### config.mk
export PLATFORM = asap7
export DESIGN_NAME = yutorina_ex_stage_flat
export DESIGN_NICKNAME = d
export VERILOG_FILES = /design/src/rtl/yutorina_ex_stage_pkg.sv /design/src/rtl/yutorina_ex_stage_if.sv /design/src/rtl/yutorina_ex_stage_divider.sv /design/src/rtl/yutorina_ex_stage.sv /design/src/flat_wrapper.sv
export SDC_FILE = /design/constraint.sdc
export NUM_CORES = 2
export LEC_CHECK = 0
export BUFFER_PORTS_ARGS = -buffer_cell BUFx2_ASAP7_75t_R
export CAP_MARGIN = 0
export CORE_UTILIZATION = 50
export CORNER = TC
export CTS_CLUSTER_SIZE = 12
export DETAILED_ROUTE_END_ITERATION = 8
export PLACE_DENSITY = 0.7
export SLEW_MARGIN = 0
export SYNTH_ARGS = -nofsm -noshare
export SYNTH_HDL_FRONTEND = slang
export SYNTH_SLANG_ARGS = --single-unit
### constraint.sdc
# times in ps, capacitances in fF
create_clock -name clk -period 3270 [get_ports clk]
set_input_delay 327 -clock clk [delete_from_list [all_inputs] [get_ports clk]]
set_output_delay 327 -clock clk [all_outputs]
set_load 5 [all_outputs]
### src/rtl/yutorina_ex_stage_pkg.sv
// Shared encodings for the Yutorina execute stage: ALU opcodes, memory/control/exception
// codes, active-low enable levels and the divider state type.
package yutorina_ex_stage_pkg;

  localparam int WORD_W = 32;
  localparam int ADDR_W = 30;
  localparam int REG_W  = 5;

  localparam logic ENABLE_  = 1'b0;
  localparam logic DISABLE_ = 1'b1;

  localparam logic [REG_W-1:0] GPR_ZERO = 5'd0;

  localparam logic [3:0] ALU_NOP  = 4'd0;
  localparam logic [3:0] ALU_ADD  = 4'd1;
  localparam logic [3:0] ALU_SUB  = 4'd2;
  localparam logic [3:0] ALU_AND  = 4'd3;
  localparam logic [3:0] ALU_OR   = 4'd4;
  localparam logic [3:0] ALU_XOR  = 4'd5;
  localparam logic [3:0] ALU_SHRL = 4'd6;
  localparam logic [3:0] ALU_SHLL = 4'd7;
  localparam logic [3:0] ALU_SHRA = 4'd8;
  localparam logic [3:0] ALU_MUL  = 4'd9;
  localparam logic [3:0] ALU_DIVU = 4'd10;
  localparam logic [3:0] ALU_REMU = 4'd11;

  localparam logic [3:0] MEM_NONE  = 4'd0;
  localparam logic [2:0] CTRL_NONE = 3'd0;

  localparam logic [2:0] EXP_NONE     = 3'd0;
  localparam logic [2:0] EXP_OVERFLOW = 3'd3;

  typedef enum logic [1:0] {
    DIV_IDLE = 2'd0,
    DIV_RUN  = 2'd1,
    DIV_DONE = 2'd2
  } div_state_e;

  function automatic logic is_div_op(input logic [3:0] op);
    return (op == ALU_DIVU) || (op == ALU_REMU);
  endfunction

endpackage

### src/rtl/yutorina_ex_stage_if.sv
// ID/EX input bundle, EX/MEM output bundle, forwarding pair and divider debug state.
interface yutorina_ex_stage_if;
  import yutorina_ex_stage_pkg::*;

  logic              id_en_;
  logic [ADDR_W-1:0] id_pc;
  logic [3:0]        id_alu_op;
  logic [WORD_W-1:0] id_alu_lhs;
  logic [WORD_W-1:0] id_alu_rhs;
  logic [REG_W-1:0]  id_w_addr;
  logic [WORD_W-1:0] id_w_data;
  logic              id_gpr_we_;
  logic [2:0]        id_exp_code;
  logic [3:0]        id_mem_op;
  logic [2:0]        id_ctrl_op;

  // Handshake: an id_* bundle is consumed at an edge where ex_busy=0 and stall=0.
  // While ex_busy=1 the driver must hold every id_* field stable.
  logic              ex_busy;
  logic [REG_W-1:0]  ex_fwd_addr;
  logic [WORD_W-1:0] ex_fwd_out;

  logic              ex_en_;
  logic [ADDR_W-1:0] ex_pc;
  logic [REG_W-1:0]  ex_w_addr;
  logic              ex_gpr_we_;
  logic [3:0]        ex_mem_op;
  logic [2:0]        ex_ctrl_op;
  logic [2:0]        ex_exp_code;
  logic [WORD_W-1:0] ex_out;
  logic [WORD_W-1:0] ex_mem_wdata;

  div_state_e        div_state;

  modport master (
    output id_en_, id_pc, id_alu_op, id_alu_lhs, id_alu_rhs, id_w_addr, id_w_data,
           id_gpr_we_, id_exp_code, id_mem_op, id_ctrl_op,
    input  ex_busy, ex_fwd_addr, ex_fwd_out, ex_en_, ex_pc, ex_w_addr, ex_gpr_we_,
           ex_mem_op, ex_ctrl_op, ex_exp_code, ex_out, ex_mem_wdata, div_state
  );

  modport slave (
    input  id_en_, id_pc, id_alu_op, id_alu_lhs, id_alu_rhs, id_w_addr, id_w_data,
           id_gpr_we_, id_exp_code, id_mem_op, id_ctrl_op,
    output ex_busy, ex_fwd_addr, ex_fwd_out, ex_en_, ex_pc, ex_w_addr, ex_gpr_we_,
           ex_mem_op, ex_ctrl_op, ex_exp_code, ex_out, ex_mem_wdata, div_state
  );

endinterface

### src/rtl/yutorina_ex_stage_divider.sv
// Iterative restoring unsigned divider, one quotient bit per non-stalled edge.
// The first step is taken on the start edge so DIV_CYCLES steps fit in DIV_CYCLES busy cycles.
module yutorina_ex_stage_divider
  import yutorina_ex_stage_pkg::*;
#(
  parameter int DIV_CYCLES = 32
) (
  input  logic                  clk,
  input  logic                  rst,
  input  logic                  stall,
  input  logic                  start,
  input  logic                  abort,
  input  logic [DIV_CYCLES-1:0] dividend,
  input  logic [DIV_CYCLES-1:0] divisor,
  output logic                  busy,
  output logic [DIV_CYCLES-1:0] quotient,
  output logic [DIV_CYCLES-1:0] remainder,
  output div_state_e            state
);

  localparam int W     = DIV_CYCLES;
  localparam int CNT_W = $clog2(DIV_CYCLES);
  localparam logic [CNT_W-1:0] LAST_STEP = CNT_W'(DIV_CYCLES - 1);

  div_state_e       state_q, state_d;
  logic [CNT_W-1:0] cnt_q, cnt_d;
  logic [W-1:0]     rem_q, rem_d, quo_q, quo_d, dsr_q, dsr_d;

  logic [W-1:0]     step_rem_in, step_quo_in, step_dsr;
  logic [W:0]       trial, trial_diff;
  logic             fits;
  logic [W-1:0]     step_rem, step_quo;

  // In IDLE the step consumes the incoming operands directly.
  always_comb begin
    step_rem_in = (state_q == DIV_IDLE) ? '0       : rem_q;
    step_quo_in = (state_q == DIV_IDLE) ? dividend : quo_q;
    step_dsr    = (state_q == DIV_IDLE) ? divisor  : dsr_q;
    trial       = {step_rem_in, step_quo_in[W-1]};
    trial_diff  = trial - {1'b0, step_dsr};
    fits        = (trial >= {1'b0, step_dsr});
    step_rem    = fits ? trial_diff[W-1:0] : trial[W-1:0];
    step_quo    = {step_quo_in[W-2:0], fits};
  end

  always_comb begin
    state_d = state_q;
    cnt_d   = cnt_q;
    rem_d   = rem_q;
    quo_d   = quo_q;
    dsr_d   = dsr_q;
    busy    = 1'b0;
    case (state_q)
      DIV_IDLE: begin
        busy = start;
        if (start && !abort && !stall) begin
          state_d = DIV_RUN;
          cnt_d   = CNT_W'(1);
          rem_d   = step_rem;
          quo_d   = step_quo;
          dsr_d   = divisor;
        end
      end
      DIV_RUN: begin
        busy = 1'b1;
        if (!stall) begin
          if (abort) begin
            state_d = DIV_IDLE;
            cnt_d   = '0;
          end else begin
            rem_d = step_rem;
            quo_d = step_quo;
            cnt_d = cnt_q + 1'b1;
            if (cnt_q == LAST_STEP) begin
              state_d = DIV_DONE;
              cnt_d   = '0;
            end
          end
        end
      end
      DIV_DONE: begin
        if (!stall) state_d = DIV_IDLE;
      end
      default: state_d = DIV_IDLE;
    endcase
  end

  always_ff @(posedge clk) begin
    if (rst) begin
      state_q <= DIV_IDLE;
      cnt_q   <= '0;
      rem_q   <= '0;
      quo_q   <= '0;
      dsr_q   <= '0;
    end else begin
      state_q <= state_d;
      cnt_q   <= cnt_d;
      rem_q   <= rem_d;
      quo_q   <= quo_d;
      dsr_q   <= dsr_d;
    end
  end

  assign quotient  = quo_q;
  assign remainder = rem_q;
  assign state     = state_q;

endmodule

### src/rtl/yutorina_ex_stage.sv
// Yutorina execute stage: inline ALU, iterative divider, EX/MEM register and
// combinational forwarding back to decode.
module yutorina_ex_stage
  import yutorina_ex_stage_pkg::*;
#(
  parameter int DIV_CYCLES = 32
) (
  input  logic               clk,
  input  logic               rst,
  input  logic               stall,
  input  logic               flush,
  yutorina_ex_stage_if.slave bus
);

  logic              div_start, div_busy;
  logic [WORD_W-1:0] div_quo, div_rem;
  div_state_e        div_state;

  logic [WORD_W-1:0] sum, diff, alu_out;
  logic              ovf;

  logic              en_q, gpr_we_q;
  logic [ADDR_W-1:0] pc_q;
  logic [REG_W-1:0]  w_addr_q;
  logic [3:0]        mem_op_q;
  logic [2:0]        ctrl_op_q, exp_code_q;
  logic [WORD_W-1:0] out_q, mem_wdata_q;

  assign div_start = (bus.id_en_ == ENABLE_) && is_div_op(bus.id_alu_op)
                     && (bus.id_alu_rhs != '0);

  yutorina_ex_stage_divider #(.DIV_CYCLES(DIV_CYCLES)) u_div (
    .clk       (clk),
    .rst       (rst),
    .stall     (stall),
    .start     (div_start),
    .abort     (flush),
    .dividend  (bus.id_alu_lhs),
    .divisor   (bus.id_alu_rhs),
    .busy      (div_busy),
    .quotient  (div_quo),
    .remainder (div_rem),
    .state     (div_state)
  );

  always_comb begin
    sum     = bus.id_alu_lhs + bus.id_alu_rhs;
    diff    = bus.id_alu_lhs - bus.id_alu_rhs;
    ovf     = 1'b0;
    alu_out = '0;
    case (bus.id_alu_op)
      ALU_ADD: begin
        alu_out = sum;
        ovf     = (bus.id_alu_lhs[31] == bus.id_alu_rhs[31]) && (sum[31] != bus.id_alu_lhs[31]);
      end
      ALU_SUB: begin
        alu_out = diff;
        ovf     = (bus.id_alu_lhs[31] != bus.id_alu_rhs[31]) && (diff[31] != bus.id_alu_lhs[31]);
      end
      ALU_AND:  alu_out = bus.id_alu_lhs & bus.id_alu_rhs;
      ALU_OR:   alu_out = bus.id_alu_lhs | bus.id_alu_rhs;
      ALU_XOR:  alu_out = bus.id_alu_lhs ^ bus.id_alu_rhs;
      ALU_SHRL: alu_out = bus.id_alu_lhs >> bus.id_alu_rhs[4:0];
      ALU_SHLL: alu_out = bus.id_alu_lhs << bus.id_alu_rhs[4:0];
      ALU_SHRA: alu_out = $signed(bus.id_alu_lhs) >>> bus.id_alu_rhs[4:0];
      ALU_MUL:  alu_out = bus.id_alu_lhs * bus.id_alu_rhs;
      // Divide by zero never enters the divider and resolves here in one cycle.
      ALU_DIVU: alu_out = (bus.id_alu_rhs == '0) ? '1 : div_quo;
      ALU_REMU: alu_out = (bus.id_alu_rhs == '0) ? bus.id_alu_lhs : div_rem;
      default:  alu_out = '0;
    endcase
    if (bus.id_mem_op != MEM_NONE) alu_out = sum;
  end

  always_ff @(posedge clk) begin
    if (rst) begin
      en_q        <= DISABLE_;
      pc_q        <= '0;
      out_q       <= '0;
      mem_wdata_q <= '0;
      w_addr_q    <= GPR_ZERO;
      gpr_we_q    <= DISABLE_;
      mem_op_q    <= MEM_NONE;
      ctrl_op_q   <= CTRL_NONE;
      exp_code_q  <= EXP_NONE;
    end else if (!stall) begin
      en_q        <= div_busy ? DISABLE_ : bus.id_en_;
      pc_q        <= bus.id_pc;
      out_q       <= alu_out;
      mem_wdata_q <= bus.id_w_data;
      if (flush || div_busy) begin
        w_addr_q   <= GPR_ZERO;
        gpr_we_q   <= DISABLE_;
        mem_op_q   <= MEM_NONE;
        ctrl_op_q  <= CTRL_NONE;
        exp_code_q <= EXP_NONE;
      end else begin
        w_addr_q  <= bus.id_w_addr;
        mem_op_q  <= bus.id_mem_op;
        ctrl_op_q <= bus.id_ctrl_op;
        // An exception already raised upstream wins over an ALU overflow.
        if (bus.id_exp_code != EXP_NONE) begin
          exp_code_q <= bus.id_exp_code;
          gpr_we_q   <= bus.id_gpr_we_;
        end else if (ovf) begin
          exp_code_q <= EXP_OVERFLOW;
          gpr_we_q   <= DISABLE_;
        end else begin
          exp_code_q <= EXP_NONE;
          gpr_we_q   <= bus.id_gpr_we_;
        end
      end
    end
  end

  assign bus.ex_busy      = div_busy;
  assign bus.ex_en_       = en_q;
  assign bus.ex_pc        = pc_q;
  assign bus.ex_w_addr    = w_addr_q;
  assign bus.ex_gpr_we_   = gpr_we_q;
  assign bus.ex_mem_op    = mem_op_q;
  assign bus.ex_ctrl_op   = ctrl_op_q;
  assign bus.ex_exp_code  = exp_code_q;
  assign bus.ex_out       = out_q;
  assign bus.ex_mem_wdata = mem_wdata_q;
  assign bus.ex_fwd_out   = out_q;
  assign bus.ex_fwd_addr  = (gpr_we_q == ENABLE_) ? w_addr_q : GPR_ZERO;
  assign bus.div_state    = div_state;

endmodule
### src/flat_wrapper.sv
// flat-port wrapper written by rule: the top's interface ports become plain ports
module yutorina_ex_stage_flat import yutorina_ex_stage_pkg::*;
#(
  parameter int DIV_CYCLES = 32
)
  (clk, rst, stall, flush, bus_id_en_, bus_id_pc, bus_id_alu_op, bus_id_alu_lhs, bus_id_alu_rhs, bus_id_w_addr, bus_id_w_data, bus_id_gpr_we_, bus_id_exp_code, bus_id_mem_op, bus_id_ctrl_op, bus_ex_busy, bus_ex_fwd_addr, bus_ex_fwd_out, bus_ex_en_, bus_ex_pc, bus_ex_w_addr, bus_ex_gpr_we_, bus_ex_mem_op, bus_ex_ctrl_op, bus_ex_exp_code, bus_ex_out, bus_ex_mem_wdata, bus_div_state);
  yutorina_ex_stage_if bus_i ();
  input  logic clk;
  input  logic rst;
  input  logic stall;
  input  logic flush;
  input wire logic [$bits(bus_i.id_en_)-1:0] bus_id_en_;
  input wire logic [$bits(bus_i.id_pc)-1:0] bus_id_pc;
  input wire logic [$bits(bus_i.id_alu_op)-1:0] bus_id_alu_op;
  input wire logic [$bits(bus_i.id_alu_lhs)-1:0] bus_id_alu_lhs;
  input wire logic [$bits(bus_i.id_alu_rhs)-1:0] bus_id_alu_rhs;
  input wire logic [$bits(bus_i.id_w_addr)-1:0] bus_id_w_addr;
  input wire logic [$bits(bus_i.id_w_data)-1:0] bus_id_w_data;
  input wire logic [$bits(bus_i.id_gpr_we_)-1:0] bus_id_gpr_we_;
  input wire logic [$bits(bus_i.id_exp_code)-1:0] bus_id_exp_code;
  input wire logic [$bits(bus_i.id_mem_op)-1:0] bus_id_mem_op;
  input wire logic [$bits(bus_i.id_ctrl_op)-1:0] bus_id_ctrl_op;
  output wire logic [$bits(bus_i.ex_busy)-1:0] bus_ex_busy;
  output wire logic [$bits(bus_i.ex_fwd_addr)-1:0] bus_ex_fwd_addr;
  output wire logic [$bits(bus_i.ex_fwd_out)-1:0] bus_ex_fwd_out;
  output wire logic [$bits(bus_i.ex_en_)-1:0] bus_ex_en_;
  output wire logic [$bits(bus_i.ex_pc)-1:0] bus_ex_pc;
  output wire logic [$bits(bus_i.ex_w_addr)-1:0] bus_ex_w_addr;
  output wire logic [$bits(bus_i.ex_gpr_we_)-1:0] bus_ex_gpr_we_;
  output wire logic [$bits(bus_i.ex_mem_op)-1:0] bus_ex_mem_op;
  output wire logic [$bits(bus_i.ex_ctrl_op)-1:0] bus_ex_ctrl_op;
  output wire logic [$bits(bus_i.ex_exp_code)-1:0] bus_ex_exp_code;
  output wire logic [$bits(bus_i.ex_out)-1:0] bus_ex_out;
  output wire logic [$bits(bus_i.ex_mem_wdata)-1:0] bus_ex_mem_wdata;
  output wire logic [$bits(bus_i.div_state)-1:0] bus_div_state;
  assign bus_i.id_en_ = bus_id_en_;
  assign bus_i.id_pc = bus_id_pc;
  assign bus_i.id_alu_op = bus_id_alu_op;
  assign bus_i.id_alu_lhs = bus_id_alu_lhs;
  assign bus_i.id_alu_rhs = bus_id_alu_rhs;
  assign bus_i.id_w_addr = bus_id_w_addr;
  assign bus_i.id_w_data = bus_id_w_data;
  assign bus_i.id_gpr_we_ = bus_id_gpr_we_;
  assign bus_i.id_exp_code = bus_id_exp_code;
  assign bus_i.id_mem_op = bus_id_mem_op;
  assign bus_i.id_ctrl_op = bus_id_ctrl_op;
  assign bus_ex_busy = bus_i.ex_busy;
  assign bus_ex_fwd_addr = bus_i.ex_fwd_addr;
  assign bus_ex_fwd_out = bus_i.ex_fwd_out;
  assign bus_ex_en_ = bus_i.ex_en_;
  assign bus_ex_pc = bus_i.ex_pc;
  assign bus_ex_w_addr = bus_i.ex_w_addr;
  assign bus_ex_gpr_we_ = bus_i.ex_gpr_we_;
  assign bus_ex_mem_op = bus_i.ex_mem_op;
  assign bus_ex_ctrl_op = bus_i.ex_ctrl_op;
  assign bus_ex_exp_code = bus_i.ex_exp_code;
  assign bus_ex_out = bus_i.ex_out;
  assign bus_ex_mem_wdata = bus_i.ex_mem_wdata;
  assign bus_div_state = bus_i.div_state;
  yutorina_ex_stage #(.DIV_CYCLES(DIV_CYCLES)) u_core (.clk(clk), .rst(rst), .stall(stall), .flush(flush), .bus(bus_i));
endmodule
; ---- Yosys cells after proc, flatten, opt, wreduce, memory -nomap -nowiden
; Cells that the tools add are included.
; Widths: inputs -> output; s select.
[totals]
reg_bits = 214
inputBits = 151
output_inout_bits = 151
elab_cells = 110
[classes]
addsub = 4
n_mul = 1
n_lt_le_gt_ge = 1
eq_ne = 23
n_shift = 3
mux = 40
n_bitwise = 4
n_reduce_logical = 20
[ops]
columns = operator, count
row1 = $mux 32, 13
row2 = $pmux 32 s11, 1
row3 = $pmux 32 s2, 2
row4 = $sub 32x32->32, 2
row5 = $ge 33x32->1, 1
row6 = $add 32x32->32, 1
row7 = $and 32x32->32, 1
row8 = $logic_not 32->1, 1
row9 = $mul 32x32->32, 1
row10 = $or 32x32->32, 1
row11 = $reduce_bool 32->1, 1
row12 = $shl 32x5->32, 1
row13 = $shr 32x5->32, 1
row14 = $sshr 32x5->32, 1
row15 = $xor 32x32->32, 1
row16 = $mux 5, 6
row17 = $eq 4x3->1 const B, 4
row18 = $eq 4x4->1 const B, 4
row19 = $mux 2, 6
row20 = $pmux 5 s2, 1
row21 = $mux 3, 3
row22 = $eq 4x2->1 const B, 2
row23 = $reduce_and 4->1, 2
row24 = $logic_and 1x1->1, 6
row25 = other kinds (23), 33

; ---- Longest topological paths before layout
[depth]
word_depth = 8
depth_mapped = 34
mapped_depth_nobuf = 27

; ---- Hierarchy
; Synthesis repeated with hierarchy kept, for this count alone.
[unflattened]
cells_unflattened = 5206
hier_area_um2 = 567.468
[by_module_without_submodules]
columns = module, n_inst, cells_each, area_per_inst_um2, seq_area_each_um2
row1 = yutorina_ex_stage, 1, 4219, 445.332, 32.368
row2 = yutorina_ex_stage_divider, 1, 987, 122.137, 30.035

; ---- Worst setup path before layout
; Ideal clock, no wire load.
[synth_path]
path_kind = input to register
startpoint = input bus_id_alu_rhs[3]
endpoint = register u_core.out_q[26], in the netlist u_core.bus.ex_fwd_out[26]
setup_ps = 6.8
arrival_time_ps = 1431.4
t_required_ps = 3263.2
slack_ps = 1831.8
path_stages = 31
path_buffers = 6
cell_sequence = BUFx2 BUFx2 BUFx2 BUFx2 BUFx2 BUFx2 AND2x2 FAx1 INVx1 FAx1 FAx1 FAx1 OR3x1 INVx1 NOR2x1 AND2x2 FAx1 INVx1 FAx1 XNOR2x2 AO21x1 OR5x1 AO32x1 OAI22x1 AOI21x1 AO21x2 OA211x2 XNOR2x1 AO221x1 AO221x1 OA211x2
[synth_between]
elab_chain_cells = 4
elab_cells_between_ends = 11
cone_classes = 2 x add/sub / 1 x mul / 3 x shift / 4 x mux / 1 x reduce/logical
[synth_lines]
columns = item, line
row1 = "start, declared", flat_wrapper.sv:16  ; input wire logic [$bits(bus_i.id_alu_rhs)-1:0] bus_id_alu_rhs;
row2 = "parallel branches: the longest is 3 deep, another holds $mul 32x32->32", -
row3 = $mux 32 (*), yutorina_ex_stage.sv:72  ; if (bus.id_mem_op != MEM_NONE) alu_out = sum;
row4 = "end signal, assigned", yutorina_ex_stage.sv:89  ; out_q <= alu_out;
row5 = "end, declared", yutorina_ex_stage.sv:27  ; logic [WORD_W-1:0] out_q, mem_wdata_q;
; Every way passes the cells marked *.
; A chain may end at the register's enable or synchronous reset.

; ---- Final worst setup path
[layout_path]
startpoint = input bus_id_alu_rhs[4]
endpoint = register u_core.out_q[26], in the netlist u_core.bus.ex_fwd_out[26]
; The elaborated chain is that of the path after synthesis.

==> results_dict.tcl <==
set metrics [dict create \
    wl_m3_um 7470 \
    synth-seq-area-share 0.116 \
    syn_inst 4945 \
    cts_root_buf "BUFx8" \
    cts_tree "done" \
    dp_hpwl_um 12000 \
    initial_core_util 0.504 \
    r2r.worst_path.cells 16 \
    crit_arrival_ps 1426 \
    ys_seq_elements 214 \
    max_freq_mhz 744 \
    skew_ps 10.2 \
    ys_async_sr_fraction 0 \
    holdPathEnd "u_core.u_div.remainder[16]" \
    port_buffers 301 \
    dp_cells 5181 \
    tightest_slew_ps 278 \
    grt_pass1_vias 38500 \
    cpMostUsedCell "FAx1" \
    min_period_over_period 0.411 \
    clk_pin_slew_ps 13 \
    cts_setup_buffers 0 \
    holdPathStages 1 \
    hp-class "reg -> reg" \
    rsz0062_at_grt "no" \
    chipHeight_um 34.9 \
    wl_m4_um 2850 \
    core_area_mm2 0.00107 \
    required_ps 3351 \
    ioPinCount 302 \
    start_kind "input pin" \
    slowest_delay_ps 95 \
    timing.setup.tns_ps 0 \
    finalSetupViolations 0 \
    hold_buffers 0 \
    r2r_start "u_core.u_div.state[0]" \
    crit_slowest_cell "FAx1" \
    viasPerCell 8.50 \
    maxCapViolations 0 \
    place_congestion 0.684 \
    cts_buffers 21 \
    synth.distinct_cells 47 \
    wl_per_cell_um 3.10 \
    totalWireLength_um 16100 \
    final_nets 5448 \
    grt_pass1_wl_um 23400 \
    nFillCells 5808 \
    numClockSinks 214 \
    synthFlopType "DFFHQNx1" \
    drt-initial-drc-count 1342 \
    fin_crit_ps 1345 \
    final_util 0.514 \
    htree_levels 1 \
    ys_warn_count 1 \
    end_kind "register" \
    drc_errors 0 \
    drive_gt1_frac 0.419 \
    ant_nets 0 \
    rows 121 \
    r2r-end "u_core.u_div.remainder[21]" \
    dpl_cell_area_um2 545 \
    syn-num-nets 5492 \
    worstPathMaxFanout 63 \
    worstSetupPathType "in -> reg" \
    run_status "complete, no violations" \
    grt_max_degree 95 \
    slew_headroom 0.132 \
    grtUsageTotal 0.154 \
    grt_overflow 0 \
    rrSetupSlack_ps 2340 \
    drv_slew 0 \
    syn_avg_cell_area_um2 0.109 \
    clock_latency_ps 95 \
    wl_m2_um 5260 \
    post_cts_resized 0 \
    dieWidth_um 34.9 \
    syn_area_um2 540 \
    hold_viol_final 0 \
    n_antenna_cell 0 \
    area_growth_pct 2.05 \
    hp-start "u_core.u_div.remainder[16]" \
    dr.pass1.iters 6 \
    layoutNonFillerInstCount 5204 \
    dr_total_vias 44200 \
    die_area_mm2 0.00122 \
    stdcell_area_um2 551 \
    cts_buffer_depth 3 \
]
[layout make-up]
class                   count  area (um2)  area share
multi-input cells        3429         409       0.741
flip-flops and latches    214        62.4       0.113
inverters                 896        39.3      0.0712
repair buffers            339        25.6      0.0464
well taps                 303        8.84      0.0160
clock buffers              22        6.42      0.0116
clock inverters             1       0.146    0.000265
[synthesized netlist by cell type, types with 9 or more instances]
master | number | area share
AO32x1 | 22 | 0.0048
MAJx2 | 85 | 0.021
NAND2x1 | 248 | 0.040
OAI21x1 | 43 | 0.0093
FAx1 | 396 | 0.15
DFFHQNx1 | 214 | 0.12
BUFx2 | 393 | 0.053
OR4x1 | 45 | 0.0085
OAI22x1 | 29 | 0.0078
BUFx3 | 9 | 0.0015
OA21x2 | 169 | 0.032
XOR2x2 | 149 | 0.044
OA22x2 | 35 | 0.0094
OR2x2 | 144 | 0.023
OA211x2 | 258 | 0.056
AOI211x1 | 45 | 0.015
AO22x1 | 27 | 0.0066
OR3x1 | 75 | 0.012
AO222x2 | 9 | 0.0029
AO221x1 | 68 | 0.018
OR5x1 | 20 | 0.0043
AND2x2 | 613 | 0.099
INVx1 | 895 | 0.072
AND4x1 | 17 | 0.0032
NOR2x1 | 161 | 0.026
AND3x1 | 108 | 0.017
AOI22x1 | 9 | 0.0024
AOI21x1 | 76 | 0.016
AO21x1 | 334 | 0.054
XNOR2x2 | 211 | 0.063
[kinds of logic after synthesis]
| logic type | Yosys count | synth area share |
|---|---|---|
| fa+ha+maj | 481 | 0.170 |
| xor+xnor | 365 | 0.109 |
| flops | 214 | 0.116 |
| simple gates | 1445 | 0.238 |
| buf+inv | 1302 | 0.128 |
| compound gates | 1138 | 0.239 |
[stage by stage]
stage	setup slack, ps	hold WS [ps]
6_report	1925	61.3
2_1_floorplan	1832	57.7
5_1_grt	1884	64.3
3_5_place_dp	1839	60.9
3_3_place_gp	1843	60.9
4_1_cts	1928	61.1
[flip-flops by register name, summed over array words and instances, names as in the netlist]
signal,cells
u_core.u_div.cnt_q,5
u_core.bus.ex_mem_wdata,32
u_core.bus.ex_w_addr,5
u_core.bus.ex_ctrl_op,3
u_core.bus.ex_fwd_out,32
u_core.u_div.dsr_q,32
u_core.bus.ex_exp_code,3
u_core.bus.ex_pc,30
u_core.bus.ex_mem_op,4
u_core.bus.ex_gpr_we_,1
u_core.u_div.state,2
u_core.u_div.quotient,32
u_core.bus.ex_en_,1
u_core.u_div.remainder,32
[worst max-delay path by stage]
stage,startpoint,end,slack (ps)
2_1_floorplan,bus_id_alu_rhs[3],u_core.bus.ex_fwd_out[26],1832
5_1_grt,bus_id_alu_rhs[4],u_core.bus.ex_fwd_out[26],1884
4_1_cts,bus_id_alu_rhs[4],u_core.bus.ex_fwd_out[26],1928
6_report,bus_id_alu_rhs[4],u_core.bus.ex_fwd_out[26],1925
3_3_place_gp,bus_id_alu_rhs[4],u_core.bus.ex_fwd_out[26],1843
3_5_place_dp,bus_id_alu_rhs[4],u_core.bus.ex_fwd_out[26],1839
[critical path: cells and delay by family]
family,cells,cell delay [ps]
adders and majority gates,6,390
AOI/OAI and AO/OA,9,296
and+or+nand+nor,5,184
buffers and inverters,5,128
xor gates and xnor gates,2,75
[cells in the final DEF, fill, tap and decap left out, types with 17 or more instances in the layout]
cell type / count
AND2x2: 613
AND3x1: 108
AND4x1: 17
AO21x1: 334
AO221x1: 68
AO22x1: 27
AO32x1: 22
AOI211x1: 45
AOI21x1: 76
BUFx16f: 18
BUFx2: 297
BUFx3: 37
DFFHQNx1: 214
FAx1: 396
INVx1: 892
MAJx2: 85
NAND2x1: 248
NOR2x1: 161
OA211x2: 258
OA21x2: 169
OA22x2: 35
OAI21x1: 43
OAI22x1: 29
OR2x2: 144
OR3x1: 75
OR4x1: 45
OR5x1: 20
XNOR2x2: 211
XOR2x2: 149
[layer usage]
layer  vias up  global-route usage  share of wire
M1       14900                   -              -
M6           2             0.00110         0.0017
M3        4287               0.303           0.46
M5          22              0.0275          0.031
M4         404              0.0598           0.18
M2       24600               0.363           0.33
M7           -            0.000227        0.00019
Power is left out: the tool's default activity adds up to more than one toggle a clock period on the data nets, which glitch-free logic cannot reach.
